<file path="config.mk">
export PLATFORM = ihp-sg13g2
export DESIGN_NAME = uart_hex_parser_flat
export DESIGN_NICKNAME = d
export VERILOG_FILES = /design/src/rtl/uart_hex_parser_if.sv /design/src/rtl/uart_hex_parser.sv /design/src/flat_wrapper.sv
export SDC_FILE = /design/constraint.sdc
export NUM_CORES = 1
export LEC_CHECK = 0
export BUFFER_PORTS_ARGS = -buffer_cell sg13g2_buf_2
export CORE_MARGIN = 20
export CORE_UTILIZATION = 52
export CTS_BUF_LIST = sg13g2_buf_4 sg13g2_buf_8
export CTS_CLUSTER_SIZE = 6
export DETAILED_ROUTE_END_ITERATION = 6
export GPL_TIMING_DRIVEN = 0
export HOLD_SLACK_MARGIN = 0.02
export PLACE_DENSITY = 0.77
export SLEW_MARGIN = 10
export SYNTH_ARGS = -nofsm -noshare
export SYNTH_HDL_FRONTEND = slang
export SYNTH_SLANG_ARGS = --single-unit
</file>
<file path="constraint.sdc">
create_clock -name clk -period 0.95 [get_ports clk]
set_input_delay 0 -clock clk [delete_from_list [all_inputs] [get_ports clk]]
set_output_delay 0 -clock clk [all_outputs]
set_load 0.005 [all_outputs]
</file>
<file path="src/rtl/uart_hex_parser_if.sv">
// Parsed-word stream from the hex line parser to the host-side command logic.
interface uart_hex_parser_if #(
    parameter int WIDTH = 32
);
    logic             o_valid;
    logic             o_ready;
    logic [WIDTH-1:0] o_data;
    logic [6:0]       o_ndig;
    logic             o_trunc;

    modport master (output o_valid, o_data, o_ndig, o_trunc, input o_ready);
    modport slave  (input o_valid, o_data, o_ndig, o_trunc, output o_ready);
endinterface

</file>
<file path="src/rtl/uart_hex_parser.sv">
// Parses newline-terminated ASCII hex lines from a UART byte stream into WIDTH-bit words.
// Malformed lines, and lines finishing while the output slot is busy, are dropped and counted.
module uart_hex_parser #(
    parameter int WIDTH = 32
) (
    input  logic                     clk,
    input  logic                     rst_n,
    input  logic                     rx_done,
    input  logic [7:0]               rx_data,
    uart_hex_parser_if.master        o_bus,
    output logic                     err,
    output logic [7:0]               drop_cnt
);
    localparam int         MAXD   = WIDTH / 4;
    localparam logic [6:0] MAXD_C = 7'(MAXD);

    typedef enum logic [1:0] {S_IDLE, S_COLLECT, S_SKIP} state_t;

    state_t           r_state;
    logic [WIDTH-1:0] r_acc;
    logic [6:0]       r_cnt;
    logic             r_ltrunc;
    logic             r_valid;
    logic [WIDTH-1:0] r_data;
    logic [6:0]       r_ndig;
    logic             r_trunc;
    logic             r_err;
    logic [7:0]       r_drop;

    logic             w_is_hex;
    logic             w_is_term;
    logic [3:0]       w_nib;
    logic             w_accept;
    logic             w_slot_free;
    logic [WIDTH-1:0] w_shift;

    always_comb begin
        w_is_hex  = 1'b0;
        w_is_term = (rx_data == 8'h0A) || (rx_data == 8'h0D);
        w_nib     = 4'h0;
        if (rx_data >= 8'h30 && rx_data <= 8'h39) begin
            w_is_hex = 1'b1;
            w_nib    = 4'(rx_data - 8'h30);
        end else if (rx_data >= 8'h61 && rx_data <= 8'h66) begin
            w_is_hex = 1'b1;
            w_nib    = 4'(rx_data - 8'h57);
        end else if (rx_data >= 8'h41 && rx_data <= 8'h46) begin
            w_is_hex = 1'b1;
            w_nib    = 4'(rx_data - 8'h37);
        end
    end

    assign w_accept    = r_valid & o_bus.o_ready;
    assign w_slot_free = ~r_valid | w_accept;
    // Shift form avoids a zero-width slice when WIDTH == 4.
    assign w_shift     = (r_acc << 4) | WIDTH'(w_nib);

    always_ff @(posedge clk or negedge rst_n) begin
        if (!rst_n) begin
            r_state  <= S_IDLE;
            r_acc    <= '0;
            r_cnt    <= '0;
            r_ltrunc <= 1'b0;
            r_valid  <= 1'b0;
            r_data   <= '0;
            r_ndig   <= '0;
            r_trunc  <= 1'b0;
            r_err    <= 1'b0;
            r_drop   <= '0;
        end else begin
            r_err <= 1'b0;
            if (w_accept) r_valid <= 1'b0;
            if (rx_done) begin
                case (r_state)
                    S_IDLE: begin
                        if (w_is_hex) begin
                            r_acc   <= WIDTH'(w_nib);
                            r_cnt   <= 7'd1;
                            r_state <= S_COLLECT;
                        end else if (!w_is_term) begin
                            r_state <= S_SKIP;
                        end
                    end
                    S_COLLECT: begin
                        if (w_is_hex) begin
                            r_acc <= w_shift;
                            if (r_cnt == MAXD_C) r_ltrunc <= 1'b1;
                            else                 r_cnt    <= r_cnt + 7'd1;
                        end else begin
                            if (w_is_term) begin
                                if (w_slot_free) begin
                                    r_valid <= 1'b1;
                                    r_data  <= r_acc;
                                    r_ndig  <= r_cnt;
                                    r_trunc <= r_ltrunc;
                                end else begin
                                    r_err <= 1'b1;
                                    if (r_drop != 8'hFF) r_drop <= r_drop + 8'd1;
                                end
                                r_state <= S_IDLE;
                            end else begin
                                r_state <= S_SKIP;
                            end
                            r_acc    <= '0;
                            r_cnt    <= '0;
                            r_ltrunc <= 1'b0;
                        end
                    end
                    S_SKIP: begin
                        if (w_is_term) begin
                            r_err   <= 1'b1;
                            if (r_drop != 8'hFF) r_drop <= r_drop + 8'd1;
                            r_state <= S_IDLE;
                        end
                    end
                    default: r_state <= S_IDLE;
                endcase
            end
        end
    end

    assign o_bus.o_valid = r_valid;
    assign o_bus.o_data  = r_data;
    assign o_bus.o_ndig  = r_ndig;
    assign o_bus.o_trunc = r_trunc;
    assign err           = r_err;
    assign drop_cnt      = r_drop;
endmodule
</file>
<file path="src/flat_wrapper.sv">
// flat-port wrapper written by rule: the top's interface ports become plain ports
module uart_hex_parser_flat 
#(
    parameter int WIDTH = 32
)
  (clk, rst_n, rx_done, rx_data, err, drop_cnt, o_bus_o_valid, o_bus_o_data, o_bus_o_ndig, o_bus_o_trunc, o_bus_o_ready);
  uart_hex_parser_if #(.WIDTH(WIDTH)) o_bus_i ();
  input  logic clk;
  input  logic rst_n;
  input  logic rx_done;
  input  logic [7:0] rx_data;
  output logic err;
  output logic [7:0] drop_cnt;
  output wire logic [$bits(o_bus_i.o_valid)-1:0] o_bus_o_valid;
  output wire logic [$bits(o_bus_i.o_data)-1:0] o_bus_o_data;
  output wire logic [$bits(o_bus_i.o_ndig)-1:0] o_bus_o_ndig;
  output wire logic [$bits(o_bus_i.o_trunc)-1:0] o_bus_o_trunc;
  input wire logic [$bits(o_bus_i.o_ready)-1:0] o_bus_o_ready;
  assign o_bus_o_valid = o_bus_i.o_valid;
  assign o_bus_o_data = o_bus_i.o_data;
  assign o_bus_o_ndig = o_bus_i.o_ndig;
  assign o_bus_o_trunc = o_bus_i.o_trunc;
  assign o_bus_i.o_ready = o_bus_o_ready;
  uart_hex_parser #(.WIDTH(WIDTH)) u_core (.clk(clk), .rst_n(rst_n), .rx_done(rx_done), .rx_data(rx_data), .o_bus(o_bus_i), .err(err), .drop_cnt(drop_cnt));
endmodule
</file>
Word-level counts from Yosys, hierarchy flattened
Index checks and enable logic that the tools add are counted.
{"block": "totals", "regBits": 92, "inputBits": 12}
{"block": "op_classes", "addsub": 5, "magnitude_cmp": 6, "n_eq_ne": 14, "muxes": 39, "bitwise_logic": 5, "reduce_logical": 13}
{"operator": "32-bit 2-to-1 mux", "n": 2}
{"operator": "32-bit one-hot mux with 2 select lines", "n": 1}
{"operator": "8-bit 2-to-1 mux", "n": 5}
{"operator": "32-bit by 4-bit OR with 32-bit output", "n": 1}
{"operator": "7-bit 2-to-1 mux", "n": 3}
{"operator": "8-bit by 4-bit equality test with 1-bit output, second input constant", "n": 2}
{"operator": "8-bit by 7-bit greater-or-equal comparator with 1-bit output, second input constant", "n": 2}
{"operator": "8-bit by 7-bit less-or-equal comparator with 1-bit output, second input constant", "n": 2}
{"operator": "1-bit 2-to-1 mux", "n": 16}
{"operator": "8-bit one-hot mux with 2 select lines", "n": 1}
{"operator": "7-bit one-hot mux with 2 select lines", "n": 1}
{"operator": "4-bit 2-to-1 mux", "n": 3}
{"operator": "2-bit 2-to-1 mux", "n": 5}
{"operator": "8-bit by 1-bit adder with 8-bit output, second input constant", "n": 1}
{"operator": "8-bit by 6-bit greater-or-equal comparator with 1-bit output, second input constant", "n": 1}
{"operator": "8-bit by 6-bit less-or-equal comparator with 1-bit output, second input constant", "n": 1}
{"operator": "8-bit inequality test, second input constant", "n": 1}
{"operator": "4-bit AND reduction", "n": 2}
{"operator": "4-bit by 3-bit subtractor with 4-bit output, second input constant", "n": 2}
{"operator": "7-bit by 1-bit adder with 7-bit output, second input constant", "n": 1}
{"operator": "7-bit by 4-bit equality test with 1-bit output, second input constant", "n": 1}
{"operator": "2-bit by 1-bit inequality test with 1-bit output, second input constant", "n": 3}
{"operator": "2-bit inequality test, second input constant", "n": 3}
{"operator": "2-bit one-hot mux with 3 select lines", "n": 1}
{"operator": "16 further kinds", "n": 21}

Longest topological paths before layout
Gate-level depths: netlist of the first run.
{"block": "logic_depth", "ltp_word": 8, "ltp_mapped": 7, "mapped_depth_nobuf": 5}

Worst setup path before layout of the first run
OpenSTA, ideal clock, no wires.
{"block": "synth_path", "kind": "reg2reg", "startpoint": "register u_core.r_state[1]", "endpoint": "register u_core.r_ndig[0] (netlist: u_core.o_bus.o_ndig[0])", "arrival_time_ns": 0.932, "required_ns": 0.828, "setup_slack_ns": -0.104, "stages_incl_launch_ff": 7, "path_buffers": 2, "period_less_slack_ns": 1.054, "path_cell_list": "dfrbpq_1 nand2b_1 nor2_1 and3_1 buf_4 buf_8 mux2_1"}
{"block": "synth_via", "elab_chain_len": 2}
{"element": "start, declared", "line_no": "uart_hex_parser.sv:19", "rtl": "state_t r_state;"}
{"element": "start signal, assigned", "line_no": "uart_hex_parser.sv:60", "rtl": "r_state <= S_IDLE;"}
{"element": "start signal, assigned", "line_no": "uart_hex_parser.sv:79", "rtl": "r_state <= S_COLLECT;"}
{"element": "start signal, assigned", "line_no": "uart_hex_parser.sv:81", "rtl": "r_state <= S_SKIP;"}
{"element": "2-bit by 1-bit equality test with 1-bit output", "line_no": "uart_hex_parser.sv:74", "rtl": "case (r_state)"}
{"element": "5-bit AND reduction (no line)"}
{"element": "end signal, assigned", "line_no": "uart_hex_parser.sv:94", "rtl": "r_ndig <= r_cnt;"}
{"element": "end, declared", "line_no": "uart_hex_parser.sv:25", "rtl": "logic [6:0] r_ndig;"}
Every way passes these cells.
A chain may end at the register's enable or synchronous reset.

Worst setup path after layout of the first run
{"block": "layout_path", "startpoint": "register u_core.r_state[1]", "endpoint": "register u_core.r_data[15] (netlist: u_core.o_bus.o_data[15])"}
{"block": "layout_via", "elab_chain_len": 2}
{"element": "2-bit by 1-bit equality test with 1-bit output", "line_no": "uart_hex_parser.sv:74"}
{"element": "5-bit AND reduction (no line)"}
{"element": "end signal, assigned", "line_no": "uart_hex_parser.sv:93", "rtl": "r_data <= r_acc;"}
{"element": "end, declared", "line_no": "uart_hex_parser.sv:24", "rtl": "logic [WIDTH-1:0] r_data;"}
Every way passes these cells.

==> qor.yml, run 1 <==
gp_congestion: 0.5362
hp-class: "primary input to flop"
worstSetupStartpoint: "u_core.r_state[1]$_DFFE_PN0P_"
fin_hold_ws_ns: 0.02940
grtUsageTotal_pct: 7.567
core_sq_mm: 0.01350
fin_ws_ns: -0.1733
grt_setup_unrepaired: "yes"
cts_buffers: 17
die_w_um: 159.6
p_leak_nw: 325.3
cts_num_sinks: 92
start_util_pct: 55.11
synth_mux_area_share_pct: 11.22
grt_max_degree: 17
grt_antenna_before_repair: 0
port_buffers: 61
areaGrowthSynthToFinish_pct: 31.49
vias: 3293
ant_nets: 0
dp_slack_ns: -0.6992
wl_metal3_um: 6182
wl_per_cell_um: 28.42
cts_tree: "built"
rows: 30
max_cap_violations: 0
p_per_area_mw_per_mm2: 906.2
grt.overflow.total: 0
min_period_over_period_pct: 118.2
synth-seq-cells: 92
die_height_um: 159.6
n_tap_cell: 0
layout_commonest_cell: "dfrbpq_1"
pin_count: 62
finClkSkew_ns: 0.006306
synth_ff_type: "dfrbpq_1"
r2r-start: "u_core.r_state[1]$_DFFE_PN0P_"
antennaDiodeCount: 0
drive_above_1_share_pct: 28.27
period_minus_slack_ns: 1.123
syn_nets: 375
critical_path_required_ns: 1.17
synth_xor_area_share_pct: 1.171
clock_latency_ns: 0.34
relSlewSlack_pct: 89.96
dp_hpwl_um: 9899
finalHoldViolCount: 0
cp-end-kind: "flop"
final_core_util_pct: 72.46
crit_type: "flop to flop"
cts_root_buf: "buf_4"
yosysSeqAreaShare_pct: 60.59
avgViaCountPerCell: 6.333
clk_pin_slew_ns: 0.04
vdd_drop_max_v: 0.01581
synth_compound_area_share_pct: 7.390
setup_viol: 79
postSynthAreaPerCell_sq_um: 20.49
drc_errors: 0
drv_fanout: 1
final_nets: 530
fmax_mhz: 890.2
wl_metal2_um: 7964
yosys.area_share.simple_pct: 12.85
drt_first_pass_iters: 4
cts-htree-levels: 4
status: "finished with violations"
cp.arrival_ns: 1.34
routed-wl-metal4_um: 603
failed_checks: "max-fanout violations, negative setup slack"
syn-instance-count: 363
path_max_fanout: 8
dieArea_sq_mm: 0.02547
finalMaxSlewViolations: 0
start_kind: "flop"
synth_warnings: 1
final_cell_mix: "dfrbpq_1, buf_2, o21ai_1"
grt_pass1_vias: 3296
hold_start: "rx_data[0]"
yosysUniqueCellTypes: 27
wirelength_um: 14780
grt_pass1_wl_um: 22100
drt_first_iter_violations: 281
worstMarginPinSlew_ns: 0.2517
syn_area_sq_mm: 0.007439
clockBufferDepth: 2
synth_comb_area_leader: "simple AND/OR/NAND/NOR gates"
==> layout make-up <==
| cell class | instances | area (sq um) |
|---|---|---|
| clock buffers | 17 | 391.9 |
| plain buffers | 17 | 437.3 |
| flip-flops and latches | 92 | 4518 |
| multi-input cells | 208 | 2486 |
| repair buffers | 137 | 1675 |
| inverters | 45 | 252.2 |
| clock inverters | 4 | 21.77 |
| fillers | 540 | 3718 |
==> what timing repair did <==
item                                    4_1_cts  5_1_grt
hold buffers                                  7        0
resized for setup                            67       26
pin swaps                                    16       25
setup buffers                                26       10
endpoints found under the hold margin         8        0
endpoints found under the setup margin       85       85
==> report_power, final <==
part	switching [mW]	total (mW)	internal (mW)
Combinational	0.468	1.07	0.604
Sequential	0.0964	5.56	5.46
Clock	0.953	2.24	1.28
==> cell usage after synthesis, types with 2 or more instances <==
library cell   n  area share [%]
nor4_1         3            0.44
nor2_1        13             1.3
nand2_1        5            0.49
buf_8          7             2.2
mux2_1        46              11
nand4_1       35             5.1
xor2_1         3            0.59
dfrbpq_1      92              61
and3_1         3            0.51
xnor2_1        3            0.59
nand3_1        6            0.73
inv_1         45             3.3
a21oi_1        7            0.85
nor2b_1        2            0.24
and4_1         4            0.78
buf_2          4            0.49
and2_1         7            0.85
a21o_1         4            0.68
nor3_1         8            0.98
nand2b_1       7            0.85
o21ai_1       48             5.9
buf_1          6            0.59
==> registers in the layout, indices dropped and copies added (netlist names) <==
name / count
u_core.o_bus.o_data: 32
u_core.err: 1
u_core.o_bus.o_trunc: 1
u_core.r_acc: 32
u_core.drop_cnt: 8
u_core.r_cnt: 7
u_core.o_bus.o_valid: 1
u_core.o_bus.o_ndig: 7
u_core.r_ltrunc: 1
u_core.r_state: 2
==> worst max-delay path: stages (launching register included) <==
cell and delay, ns:
dfrbpq_2 0.19, nand2b_1 0.10, buf_1 0.09, nor2_2 0.05
and3_1 0.14, buf_8 0.11, buf_16 0.08, buf_16 0.07
mux2_1 0.16
==> path summary, 6_finish.rpt <==
kind                                                             to  slack, ns  depth (start not counted)
min in group asynchronous        u_core.o_bus.o_data[6]$_DFFE_PN0P_       0.13                          3
max in group asynchronous              u_core.r_acc[28]$_DFFE_PN0P_       0.09                          6
worst max-delay path            u_core.o_bus.o_data[15]$_DFFE_PN0P_      -0.17                          8
worst min-delay path                    u_core.r_acc[0]$_DFFE_PN0P_       0.03                          4
worst min register to register       u_core.drop_cnt[2]$_DFFE_PN0P_       0.29                          1
worst max register to register  u_core.o_bus.o_data[15]$_DFFE_PN0P_      -0.17                          8
==> stage by stage <==
step | TNS, ns | std cells | area (sq um) | power, mW
floorplan | -1.972 | 363 | 7542 | 5.920
global placement | -52.36 | 424 | 8096 | 6.104
detailed placement | -41.59 | 459 | 8350 | 6.178
CTS | -4.938 | 512 | 9556 | 8.700
global route | -11.03 | 520 | 9781 | 9.093
finish | -8.790 | 520 | 9781 | 8.864
==> layer usage <==
layer   share of wire, %  track usage, %
Metal5              0.18               0
Metal4               4.1          0.1950
Metal3                42           11.46
Metal2                54           19.57
==> cells by family after synthesis <==
logic type,after synthesis
buffers and inverters,63
XOR/XNOR,6
AND/OR/NAND/NOR,97
multiplexers,46
flip-flops,92
AO/OA/AOI/OAI,59
Power figures use the tool's default switching activity.
==> inputs of run 2 (changes only) <==
Clock period 0.95 ns to 0.97 ns, I/O delays scaled along.
==> qor.yml, run 2 (synthesized netlist as in run 1, its figures left out) <==
worstMarginPinSlew_ns: 0.3643  # +0.1127 ns
final_core_util_pct: 73.94  # +1.5 points
clk_pin_slew_ns: 0.04  # about the same
routed-wl-metal4_um: 922  # +53%
final_cell_area_sq_mm: 0.009981  # +2.0%
clockBufferDepth: 2  # unchanged
layout_commonest_cell: "dfrbpq_1"
path_cells: "buf_1 -> buf_2 -> nand2b_1 -> o21ai_1 -> nand4_1 -> buf_4 -> nor3_2 -> xor2_1"
placedCellCount: 457  # -0.44%
cts_tree: "built"
clock_latency_ns: 0.34  # about the same
vias: 3434  # +4.3%
hp-class: "primary input to async pin"
grt.overflow.total: 0  # unchanged
final_nets: 529  # -0.19%
cp-end-kind: "flop"
r2r_slack_ns: -0.16  # about the same
drt_first_iter_violations: 256  # -8.9%
wl_per_cell_um: 30.25  # +6.4%
slowest_delay_ns: 0.20  # about the same
final_cell_mix: "dfrbpq_1, buf_2, inv_1"
drv_fanout: 1  # unchanged
fin_hold_ws_ns: 0.02782  # -0.001584 ns
drt_first_pass_iters: 4  # unchanged
crit_type: "flop to flop"
finalMaxSlewViolations: 0  # unchanged
placed_area_sq_mm: 0.008335  # -0.17%
p_per_area_mw_per_mm2: 894.4  # -1.3%
cts_num_sinks: 92  # unchanged
metal4_usage_pct: 0.3191  # +0.12 points
dp_hpwl_um: 9769  # -1.3%
cts_root_buf: "buf_4"
p_leak_nw: 316.3  # -2.8%
finClkSkew_ns: 0.007502  # +0.001196 ns
busiest_layer: "Metal2"
finalNonFillerCells: 530  # +1.9%
relSlewSlack_pct: 85.47  # -4.5 points
areaGrowthSynthToFinish_pct: 34.17
failed_checks: "max-fanout violations, negative setup slack"
period_minus_slack_ns: 1.130  # +0.006235 ns
dieArea_sq_mm: 0.02547  # unchanged
critPathSlowestCell: "dfrbpq_2"
setup-tns-final_ns: -7.691  # +1.099 ns
min_period_over_period_pct: 116.5  # -1.8 points
wl_metal3_um: 6391  # +3.4%
wirelength_um: 16030  # +8.5%
grt_pass1_wl_um: 21920  # -0.78%
die_height_um: 159.6  # unchanged
critical_path_required_ns: 1.18  # about the same
path_max_fanout: 6  # -2
core_sq_mm: 0.01350  # unchanged
cts_buffers: 17  # unchanged
gr-usage-metal2_pct: 19.24  # -0.34 points
max_cap_violations: 0  # unchanged
cp.arrival_ns: 1.34  # about the same
power_mw: 8.927  # +0.71%
status: "finished with violations"
gp_congestion: 0.5360  # about the same
start_util_pct: 55.11  # unchanged
die_w_um: 159.6  # unchanged
pin_count: 62  # unchanged
port_buffers: 61  # unchanged
drc_errors: 0  # unchanged
start_kind: "flop"
grt_antenna_before_repair: 0  # unchanged
n_tap_cell: 0  # unchanged
ant_nets: 0  # unchanged
grt_setup_unrepaired: "yes"
antennaDiodeCount: 0  # unchanged
fmax_mhz: 885.3  # -0.55%
finalHoldViolCount: 0  # unchanged
rows: 30  # unchanged
grtUsageTotal_pct: 7.537  # -0.031 points
setup_viol: 88  # +11%
vdd_drop_max_v: 0.02414  # +53%
grt_pass1_vias: 3295  # -0.030%
avgViaCountPerCell: 6.479  # +2.3%
drive_above_1_share_pct: 28.30  # +0.033 points
fin_ws_ns: -0.1596  # +0.01377 ns
use_metal3_pct: 11.52  # +0.054 points
wl_metal2_um: 8701  # +9.3%
cts-htree-levels: 4  # unchanged
dp_slack_ns: -0.7264  # -0.02720 ns
grt_max_degree: 17  # unchanged
[run 2: path summary, 6_finish.rpt]
check,cells after the start,endpoint,start
max,8,u_core.drop_cnt[5]$_DFFE_PN0P_,u_core.r_state[1]$_DFFE_PN0P_
min,2,u_core.r_cnt[6]$_DFFE_PN0P_,rst_n
max reg2reg,8,u_core.drop_cnt[5]$_DFFE_PN0P_,u_core.r_state[1]$_DFFE_PN0P_
min reg2reg,1,u_core.drop_cnt[3]$_DFFE_PN0P_,u_core.drop_cnt[3]$_DFFE_PN0P_
max in group asynchronous,5,u_core.r_acc[0]$_DFFE_PN0P_,rst_n
min in group clk,4,u_core.r_acc[0]$_DFFE_PN0P_,rx_data[0]
[run 2: where the power goes]
| part | switching, mW | internal [mW] |
|---|---|---|
| logic | 0.509 | 0.672 |
| clock network | 1.00 | 1.29 |
| registers | 0.102 | 5.35 |
[run 2: layout make-up]
type                    count  area, sq um
plain buffers              16        455.4
clock buffers              17        391.9
clock inverters            15        81.65
fillers                   537         3518
inverters                  45        250.4
multi-input cells         208         2511
flip-flops and latches     92         4525
repair buffers            137         1765
[run 2: worst max-delay path: cells and delay by family (launching register included)]
family / cells / cell delay (ns)
AND/OR/NAND/NOR: 3 / 0.30
flip-flops: 1 / 0.20
XOR/XNOR: 1 / 0.11
buffers and inverters: 3 / 0.32
AO/OA/AOI/OAI: 1 / 0.08
[run 2: timing repair]
item,CTS,global route
setup buffers,20,14
hold buffers,9,0
endpoints found under the setup margin,85,81
resized for setup,61,42
hold endpoints to repair,9,0
pin swaps,24,20
[run 2: routing by layer]
layer	part of all wire (%)	up-vias
Metal3	40	156
Metal5	0.11	-
Metal1	-	1674
Metal4	5.8	3
Metal2	54	1601
==> inputs of run 3 (changes only) <==
Settings changed: CORE_UTILIZATION 52 to 58, PLACE_DENSITY 0.77 to 0.81.
Clock period 0.97 ns to 1.2 ns, I/O delays scaled along.
==> qor.yml, run 3 (synthesized netlist as in run 1, its figures left out) <==
status: "finished with violations"
failed_checks: "max-fanout violations, negative setup slack"
clock_latency_ns: 0.33  # about the same
grt_pass1_wl_um: 20760  # -5.3%
drt_first_pass_iters: 4  # unchanged
drt_first_iter_violations: 210  # -18%
final_cell_mix: "dfrbpq_1, buf_2, buf_1"
fmax_mhz: 829.8  # -6.3%
critical_path_required_ns: 1.42  # +0.24 ns
period_minus_slack_ns: 1.205  # +0.07549 ns
cts_buffers: 17  # unchanged
cp-end-kind: "flop"
placedCellCount: 458  # +0.22%
rows: 29  # -3.3%
finalHoldViolCount: 0  # unchanged
grt_antenna_before_repair: 0  # unchanged
crit_type: "flop to flop"
p_per_area_mw_per_mm2: 735.1  # -18%
core_sq_mm: 0.01237  # -8.4%
slowest_delay_ns: 0.21  # about the same
hp-class: "primary input to async pin"
drive_above_1_share_pct: 22.50  # -5.8 points
fin_ws_ns: -0.005054  # +0.1545 ns
start_kind: "flop"
setup_viol: 1  # -99%
cp_top_family: "buffers and inverters"
die_w_um: 153.3  # -4.0%
areaGrowthSynthToFinish_pct: 22.51
finalNonFillerCells: 511  # -3.6%
clockBufferDepth: 2  # unchanged
vias: 3191  # -7.1%
finalMaxSlewViolations: 0  # unchanged
vdd_drop_max_v: 0.007286  # -70%
cp_common_cell: "buf_1"
critPathSlowestCell: "dfrbpq_2"
ant_nets: 0  # unchanged
power_mw: 6.700  # -25%
cts-htree-levels: 4  # unchanged
cts_tree: "built"
final_nets: 521  # -1.5%
n_tap_cell: 0  # unchanged
gp_congestion: 0.5129  # -4.3%
cp.arrival_ns: 1.42  # +0.08 ns
pin_count: 62  # unchanged
antennaDiodeCount: 0  # unchanged
max_cap_violations: 0  # unchanged
wirelength_um: 13400  # -16%
p_leak_nw: 270.2  # -15%
layout_commonest_cell: "dfrbpq_1"
port_buffers: 61  # unchanged
dieArea_sq_mm: 0.02349  # -7.8%
clk_pin_slew_ns: 0.03  # about the same
finClkSkew_ns: 0.005038  # -0.002465 ns
min_period_over_period_pct: 100.4  # -16 points
drv_fanout: 1  # unchanged
final_core_util_pct: 73.71  # -0.23 points
fin_hold_ws_ns: 0.04759  # +0.01977 ns
path_max_fanout: 6  # unchanged
start_util_pct: 60.16  # +5.1 points
grt_pass1_vias: 3264  # -0.94%
grt_max_degree: 17  # unchanged
relSlewSlack_pct: 87.63  # +2.2 points
worstMarginPinSlew_ns: 0.3102  # -0.05414 ns
crit_buf_inv: 8  # +5
dp_hpwl_um: 9625  # -1.5%
grtUsageTotal_pct: 7.740  # +0.20 points
avgViaCountPerCell: 6.245  # -3.6%
path_cells: "nand2b_2 -> buf_1 -> buf_1 -> buf_1 -> buf_1 -> buf_1 -> buf_1 -> buf_1 -> buf_1 -> nor3_2 -> a21o_1"
wl_per_cell_um: 26.23  # -13%
cts_num_sinks: 92  # unchanged
grt.overflow.total: 0  # unchanged
num-fill-cells: 519  # -3.4%
drc_errors: 0  # unchanged
die_height_um: 153.3  # -4.0%
cts_root_buf: "buf_4"
run 3: layer usage:
| layer | track usage (%) | vias to the layer above | wire length [um] |
|---|---|---|---|
| Metal1 | - | 1641 | - |
| Metal2 | 19.73 | 1462 | 7105 |
| Metal3 | 12.13 | 88 | 5772 |
| Metal4 | 0 | 0 | 527 |
| Metal5 | 0 | - | 0 |
run 3: worst reg2reg max path: cells and delay by family, from the launching register on:
| family | cells | stage delay, ns |
|---|---|---|
| and+or+nand+nor | 2 | 0.23 |
| DFF | 1 | 0.21 |
| buffers and inverters | 8 | 0.57 |
| AOI/OAI and AO/OA | 1 | 0.09 |
run 3: final timing paths:
path	startpoint	to	slack [ns]	cells past startpoint
min in group clk	rx_data[5]	u_core.r_acc[3]$_DFFE_PN0P_	0.05	4
max in group asynchronous	rst_n	u_core.drop_cnt[1]$_DFFE_PN0P_	0.60	4
max reg2reg	u_core.r_state[1]$_DFFE_PN0P_	u_core.r_state[1]$_DFFE_PN0P_	-0.005	11
max	u_core.r_state[1]$_DFFE_PN0P_	u_core.r_state[1]$_DFFE_PN0P_	-0.005	11
min	rst_n	u_core.r_acc[31]$_DFFE_PN0P_	0.05	2
min reg2reg	u_core.drop_cnt[3]$_DFFE_PN0P_	u_core.drop_cnt[3]$_DFFE_PN0P_	0.30	1
run 3: power by group:
| part | internal (mW) | switching (mW) |
|---|---|---|
| clock | 1.01 | 0.724 |
| combinational | 0.254 | 0.311 |
| sequential | 4.32 | 0.0751 |
run 3: cell type report:
type | count | area (sq um) | area share [%]
buffer | 18 | 270.3 | 2.966
clock inverter | 4 | 21.77 | 0.2389
timing repair buffer | 127 | 1212 | 13.30
multi-input combinational | 208 | 2462 | 27.02
inverter | 45 | 244.9 | 2.688
sequential | 92 | 4511 | 49.49
clock buffer | 17 | 391.9 | 4.300
run 3: timing repair:
action,CTS,global route
setup buffers,14,10
endpoints found under the hold margin,10,0
hold buffers,8,0
pin swaps,3,5
gates resized for setup,16,17
setup endpoints to repair,52,56
run 3: stage by stage:
stage,setup TNS (ns),cell area [sq um],setup slack (ns)
floorplan,0,7439,0.1456
global placement,-10.55,7992,-0.1293
detailed placement,-17.65,8239,-0.4764
CTS,0,8938,0.01032
global route,-0.2186,9114,-0.06360
finish,-0.005054,9114,-0.005054
